## config.mk

```make
export PLATFORM = asap7
export DESIGN_NAME = ttl_bcd_timer_ctrl
export DESIGN_NICKNAME = d
export VERILOG_FILES = /design/src/rtl/ttl_bcd_timer_ctrl.sv
export SDC_FILE = /design/constraint.sdc
export NUM_CORES = 1
export LEC_CHECK = 0
export BUFFER_PORTS_ARGS = -buffer_cell BUFx2_ASAP7_75t_R
export CAP_MARGIN = 5
export CELL_PAD_IN_SITES_DETAIL_PLACEMENT = 0
export CELL_PAD_IN_SITES_GLOBAL_PLACEMENT = 1
export CORE_ASPECT_RATIO = 0.6
export CORE_MARGIN = 1
export CORE_UTILIZATION = 35
export CORNER = BC
export DETAILED_ROUTE_END_ITERATION = 16
export PLACE_DENSITY_LB_ADDON = 0.08
export SKIP_LAST_GASP = 1
export SLEW_MARGIN = 10
export SYNTH_ARGS = -nofsm -noshare
export SYNTH_HDL_FRONTEND = slang
export SYNTH_SLANG_ARGS = --single-unit
```

## constraint.sdc

```tcl
# times in ps, capacitances in fF
create_clock -name clk -period 179 [get_ports clk]
set_clock_uncertainty 10 [all_clocks]
set_input_delay 17.9 -clock clk [delete_from_list [all_inputs] [get_ports clk]]
set_output_delay 17.9 -clock clk [all_outputs]
set_load 1 [all_outputs]
```

## src/rtl/ttl_bcd_timer_ctrl.sv

```systemverilog
// Sequencer driving a cascade of 162-style synchronous-clear BCD decade counters.
// Latency: start->LOAD 1 cycle, LOAD->RUN 1 cycle; done/err are registered (1 cycle after the event).
// Backpressure: none; start is honoured only in IDLE, abort only in LOAD/RUN/PAUSE, pause holds the count.
//
// Ports:
//   clk, MR_n                 clock, asynchronous active-low reset
//   start, abort, pause       control (start/abort pulses, pause level)
//   auto_reload, preset       captured when start is accepted; preset digit 0 in [3:0]
//   cnt_TC                    ripple terminal count from the last digit of the chain
//   cnt_SR_n, cnt_PE_n        chain synchronous clear / synchronous load
//   cnt_CEP, cnt_CET          chain count tick / digit-0 trickle enable
//   cnt_P                     latched preset to the chain parallel inputs
//   busy, done, err           state != IDLE, terminal-count pulse, invalid-preset pulse
module ttl_bcd_timer_ctrl #(
    parameter int DIGITS   = 2,
    parameter int PRESCALE = 1
) (
    input  logic                  clk,
    input  logic                  MR_n,
    input  logic                  start,
    input  logic                  abort,
    input  logic                  pause,
    input  logic                  auto_reload,
    input  logic [4*DIGITS-1:0]   preset,
    input  logic                  cnt_TC,
    output logic                  cnt_SR_n,
    output logic                  cnt_PE_n,
    output logic                  cnt_CEP,
    output logic                  cnt_CET,
    output logic [4*DIGITS-1:0]   cnt_P,
    output logic                  busy,
    output logic                  done,
    output logic                  err
);

    localparam int            PW      = (PRESCALE > 1) ? $clog2(PRESCALE) : 1;
    localparam logic [PW-1:0] PS_LAST = PW'(PRESCALE - 1);

    typedef enum logic [2:0] {
        ST_CLEAR,
        ST_IDLE,
        ST_LOAD,
        ST_RUN,
        ST_PAUSE
    } state_t;

    state_t          state;
    state_t          state_nxt;
    logic [PW-1:0]   prescaler;
    logic            reload_q;
    logic            preset_ok;
    logic            tick;
    logic            terminal;
    logic            accept;

    // Every preset nibble must be a legal BCD digit before the chain may load it.
    always_comb begin
        preset_ok = 1'b1;
        for (int i = 0; i < DIGITS; i++) begin
            if (preset[4*i +: 4] > 4'd9) begin
                preset_ok = 1'b0;
            end
        end
    end

    assign tick     = (state == ST_RUN) && (prescaler == PS_LAST);
    assign terminal = tick && cnt_TC;
    assign accept   = (state == ST_IDLE) && start && preset_ok;

    // Next-state decode. RUN priority: abort, then terminal count, then pause.
    always_comb begin
        state_nxt = state;
        case (state)
            ST_CLEAR: state_nxt = ST_IDLE;
            ST_IDLE:  if (accept) state_nxt = ST_LOAD;
            ST_LOAD:  state_nxt = abort ? ST_CLEAR : ST_RUN;
            ST_RUN: begin
                if (abort) begin
                    state_nxt = ST_CLEAR;
                end else if (terminal) begin
                    state_nxt = reload_q ? ST_RUN : ST_IDLE;
                end else if (pause) begin
                    state_nxt = ST_PAUSE;
                end
            end
            ST_PAUSE: begin
                if (abort) begin
                    state_nxt = ST_CLEAR;
                end else if (!pause) begin
                    state_nxt = ST_RUN;
                end
            end
            default:  state_nxt = ST_CLEAR;
        endcase
    end

    // Chain controls are pure decodes of state; the reload load is combinational
    // so PE_n overrides the 9..9 -> 0..0 wrap on the terminal edge itself.
    always_comb begin
        cnt_SR_n = (state != ST_CLEAR);
        cnt_CET  = (state == ST_RUN) || (state == ST_PAUSE);
        cnt_CEP  = tick;
        cnt_PE_n = !((state == ST_LOAD) || (terminal && reload_q));
        busy     = (state != ST_IDLE);
    end

    always_ff @(posedge clk or negedge MR_n) begin
        if (!MR_n) begin
            state <= ST_CLEAR;
        end else begin
            state <= state_nxt;
        end
    end

    // Prescaler advances on every RUN cycle (including the one that enters PAUSE),
    // holds in PAUSE and is parked at 0 everywhere else.
    always_ff @(posedge clk or negedge MR_n) begin
        if (!MR_n) begin
            prescaler <= '0;
        end else begin
            case (state)
                ST_RUN:   prescaler <= tick ? '0 : prescaler + PW'(1);
                ST_PAUSE: prescaler <= prescaler;
                default:  prescaler <= '0;
            endcase
        end
    end

    always_ff @(posedge clk or negedge MR_n) begin
        if (!MR_n) begin
            cnt_P    <= '0;
            reload_q <= 1'b0;
            done     <= 1'b0;
            err      <= 1'b0;
        end else begin
            if (accept) begin
                cnt_P    <= preset;
                reload_q <= auto_reload;
            end
            done <= terminal && !abort;
            err  <= (state == ST_IDLE) && start && !preset_ok;
        end
    end

endmodule

```

# Word level (Yosys, flattened, before mapping)
# Cells that the tools add are included.
# Widths: inputs -> output; s select.
dict set report totals {
  ff_bits 15
  in_bits 15
  out_inout_bits 15
  elab_cells 46
}
dict set report op_classes {
  n_addsub 1
  n_lt_le_gt_ge 2
  n_eq_ne 8
  muxes 13
  bitwise 1
  reduce_logical 15
}
# op count
set ops {}
lappend ops {{$mux 3} 6}
lappend ops {{$pmux 3 s5} 1}
lappend ops {{$gt 4x4->1 const B} 2}
lappend ops {{$logic_and 1x1->1} 7}
lappend ops {{$eq 3x2->1 const B} 2}
lappend ops {{$mux 2} 2}
lappend ops {{$ne 4x4->1 const B} 1}
lappend ops {{$eq 3x1->1 const B} 1}
lappend ops {{$eq 3x3->1 const B} 1}
lappend ops {{$logic_not 1->1} 3}
lappend ops {{$logic_not 3->1} 1}
lappend ops {{$mux 1} 3}
lappend ops {{$ne 3x1->1 const B} 1}
lappend ops {{$ne 3x3->1 const B} 1}
lappend ops {{$reduce_and 3->1} 1}
lappend ops {{$reduce_bool 3->1} 1}
lappend ops {{$logic_or 1x1->1} 2}
lappend ops {{$ne 2x2->1 const B} 1}
lappend ops {{$pmux 1 s2} 1}
lappend ops {{$add 1x1->1 const B} 1}
lappend ops {{$not 1->1} 1}

# Logic depth before layout (Yosys ltp)
dict set report depth {
  depth_word 6
  mapped_depth 7
  ltp_nobuf 4
}

# Worst setup path before layout
# OpenSTA, ideal clock, no wires.
dict set report synth_path {
  path_kind {flip-flop to flip-flop}
  start {register state[1]}
  end {register cnt_P[3]}
  setup_ps 14.6
  arrival_ps 153.6
  setup_slack_ps 0.7
  path_stages_with_launch 7
  period_less_slack_ps 178.3
  path_cell_list {DFFASRHQNx1 NAND2x2 OR5x1 BUFx6f BUFx12f NAND2x2 OA21x2}
}
dict set report synth_via {
  elab_chain_cells 3
}
# element line_no
set synth_rtl {}
lappend synth_rtl {{from (decl)} 47} ;# state_t state;
lappend synth_rtl {{from (signal assigned)} 111} ;# state <= state_nxt;
lappend synth_rtl {{$eq 3x1->1} 68} ;# assign accept = (state == ST_IDLE) && start && preset_ok;
lappend synth_rtl {{$logic_and 1x1->1 (2 in series)} 68}
lappend synth_rtl {{to (signal assigned)} 137} ;# cnt_P <= preset;
lappend synth_rtl {{to (decl)} 30} ;# output logic [4*DIGITS-1:0] cnt_P,
# No other way between the ends.
# A chain may end at the register's enable or synchronous reset.

# Worst setup path in the final report
dict set report layout_path {
  start {register state[0]}
  end {output cnt_CET}
}
dict set report layout_via {
  elab_chain_cells 2
  word_cells_on_any_way 3
  cone_classes {eq/ne (2); reduce/logical (1)}
}
# element line_no
set layout_rtl {}
lappend layout_rtl {{$eq 3x2->1 / $eq 3x3->1 (equally long branches)} 101} ;# cnt_CET = (state == ST_RUN) || (state == ST_PAUSE);
lappend layout_rtl {{$logic_or 1x1->1 *} 101}
lappend layout_rtl {{to (decl)} 29} ;# output logic cnt_CET,
# Mark *: on every way between the ends. The rest lies on a longest branch, timed or not.

==> flow_summary.json <==
{
  "worstPathMaxFanout": 3,
  "first_pass_iters": 3,
  "global_route.usage.m4_pct": 3.629,
  "critPathSlowestCell": "DFFASRHQNx1",
  "rows": 16,
  "grt_pass1_wl_um": 418,
  "io_pins": 30,
  "grt_max_degree": 19,
  "routed-via-count": 1029,
  "startpoint_type": "flip-flop",
  "synthCells": 87,
  "ant_nets": 0,
  "synthAdderAreaFrac_pct": 1.119,
  "synth_warnings": 1,
  "cts_tree": "built",
  "timing.slew.headroom_pct": 85.93,
  "cp_data_required_time_ps": 151,
  "die_area_um2": 61.40,
  "drv_cap": 0,
  "htreeDepth": 1,
  "grt_overflow_total": 0,
  "synth_compound_area_share_pct": 17.54,
  "p_total_mw": 0.7554,
  "rsz0062_at_grt": "true",
  "ir_worst_vdd_mv": 7.176,
  "use_m2_pct": 11.67,
  "p_leak_nw": 9.953,
  "cellPowerDensity_nw_per_um2": 41990,
  "hold_viol_final": 0,
  "gp_congestion": 0.4902,
  "cts_max_path_buffers": 2,
  "avgSynthCellArea_um2": 0.1347,
  "crit_buf_inv": 3,
  "synth_area_um2": 11.72,
  "cp.arrival_ps": 151,
  "cp_top_family": "flip-flops",
  "final-instance-count-excl-fill": 193,
  "cp_slowest_stage_delay_ps": 45,
  "drtIter0Drc": 7,
  "status": "finished clean",
  "seqCellArea_um2": 5.307,
  "route.final.wire_length_um": 255,
  "multi_input_area_um2": 5.016,
  "yosysUniqueCellTypes": 22,
  "hp-start": "preset[4]",
  "dp_cells": 161,
  "clock.fmax_mhz": 5601,
  "die_w_um": 9.471,
  "drc": 0,
  "top_usage_layer": "M2",
  "period_needed_ps": 178.6,
  "m3_usage_pct": 9.585,
  "crit_type": "reg2out",
  "area_growth_pct": 53.49,
  "diodes": 0,
  "hp-class": "in2reg",
  "place_hpwl_um": 173.1,
  "r2r-start": "state[2]",
  "fin_util_pct": 56.30,
  "cts_sinks": 14,
  "fp.coreArea_um2": 31.96,
  "slew_violations": 0,
  "period_share_pct": 99.75,
  "grt_use_total_pct": 5.372,
  "routedWlPerCell_um": 1.321,
  "ys_ff_latch": 14,
  "drt-vias-per-instance": 5.332,
  "path_clk_slew_ps": 19,
  "startpoint": "state[0]",
  "end_kind": "output port",
  "synth_xor_area_share_pct": 0,
  "yosys.area_share.simple_pct": 23.13,
  "synth_comb_area_leader": "simple AND/OR/NAND/NOR gates",
  "portBuffers": 29,
  "grt_pass1_vias": 1008,
  "initial_core_util_pct": 36.68,
  "cts_buffers": 3,
  "setup_viol": 0,
  "cpMostUsedCell": "BUFx3",
  "die_h_um": 6.483,
  "worst_pin_slew_ps": 45.02,
  "yosysSeqAreaShare_pct": 45.27,
  "timing.hold.ws_ps": 1.382,
  "layout.nets": 177,
  "nFillCells": 187,
  "drive_gt1_share_pct": 54.04,
  "clock_latency_ps": 31,
  "crit_chain": "BUFx3, INVx3, AND3x4, OR2x2, BUFx3",
  "cts_root_buf": "BUFx2"
}
==> stage by stage <==
stage | worst slack (ps) | instance area, um^2 | TNS [ps]
2_1_floorplan | 0.7444 | 12.29 | 0
3_3_place_gp | 8.025 | 15.10 | 0
3_5_place_dp | 10.50 | 15.10 | 0
4_1_cts | 0.09494 | 17.66 | 0
5_1_grt | -4.512 | 17.99 | -11.18
6_report | 0.4454 | 17.99 | 0
==> cell type report <==
class	count	share of cell area (%)
inverters	19	4.943
flip-flops and latches	14	29.50
tie cells	14	3.404
repair buffers	61	26.90
well taps	32	5.186
clock buffers	4	2.188
multi-input cells	49	27.88
==> worst paths after layout <==
path,end,slack [ps],cells after the start
setup / recovery,cnt_CET,0.4,5
hold / removal,cnt_P[4],1,3
setup reg to reg,cnt_P[5],3,6
hold reg to reg,cnt_P[6],38,2
max in group asynchronous,done,147,3
min in group asynchronous,cnt_P[5],2,3
==> per-layer routing <==
layer / routed length, um / vias up / share of wire (%)
M2: 105 / 532 / 41
M6: 0 / 0 / 0
M7: 0 / - / 0
M1: - / 409 / -
M4: 32 / 19 / 13
M3: 107 / 69 / 42
M5: 11 / 0 / 4.3
==> cells in the final DEF, fill, tap and decap left out, drive strengths merged <==
cell type	Yosys	routed
OR5	1	1
AO32	1	1
OA222	1	1
NOR2	2	2
AND2	1	1
MAJ	1	1
AND3	7	7
DFFASRHQN	14	14
AOI21	1	1
BUF	4	65
TIEHI	1	14
OR4	1	1
OR2	3	3
INV	19	19
OA21	11	11
NAND2	12	12
AO21	6	6
NOR3	1	1
==> report_power, final <==
group / internal (mW) / switching, mW
clock network: 0.0476 / 0.0388
logic: 0.267 / 0.172
registers: 0.192 / 0.0379
==> what timing repair did <==
| action | in CTS | in global routing |
|---|---|---|
| setup buffers | 8 | 1 |
| hold endpoints to repair | 28 | 1 |
| gates resized for setup | 9 | 2 |
| cloned | 0 | 2 |
| pin swaps | 2 | 4 |
| endpoints found under the setup margin | 3 | 7 |
| hold buffers | 16 | 1 |
==> flip-flops by register name, indices dropped and copies added, names as in the netlist <==
signal / count
cnt_P: 8
state: 3
reload_q: 1
done: 1
err: 1
==> cell families (layout without fill, tap and decap cells) <==
logic type               after synthesis  count (layout)
adder cells (fa/ha/maj)                1               1
AND/OR/NAND/NOR                       28              28
flip-flops                            14              14
AO/OA/AOI/OAI                         20              20
buffers and inverters                 23              84
other                                  1              14
==> worst reg2reg max path: cells and delay by family, from the launching register on <==
kind / cells / stage delay (ps)
simple gates: 3 / 49
buf+inv: 2 / 42
compound gates: 1 / 17
flops: 1 / 48
==> cells in the mapped netlist <==
cell type | count | area [um^2]
AO32x1 | 1 | 0.1166
OR2x4 | 1 | 0.1166
BUFx6f | 2 | 0.2916
TIEHIx1 | 1 | 0.04374
OR2x2 | 2 | 0.1750
MAJx2 | 1 | 0.1312
AO21x1 | 6 | 0.5249
NAND2x1 | 10 | 0.8748
OA21x2 | 11 | 1.123
AND3x1 | 7 | 0.6124
AND2x2 | 1 | 0.08748
INVx1 | 19 | 0.8311
BUFx3 | 1 | 0.08748
OR4x1 | 1 | 0.1021
NOR2x1 | 2 | 0.1750
AOI21x1 | 1 | 0.1166
NAND2x2 | 2 | 0.2916
OA222x2 | 1 | 0.1750
NOR3x1 | 1 | 0.1604
BUFx12f | 1 | 0.2624
OR5x1 | 1 | 0.1166
DFFASRHQNx1 | 14 | 5.307
No activity file was read; power rests on OpenSTA's default activity.
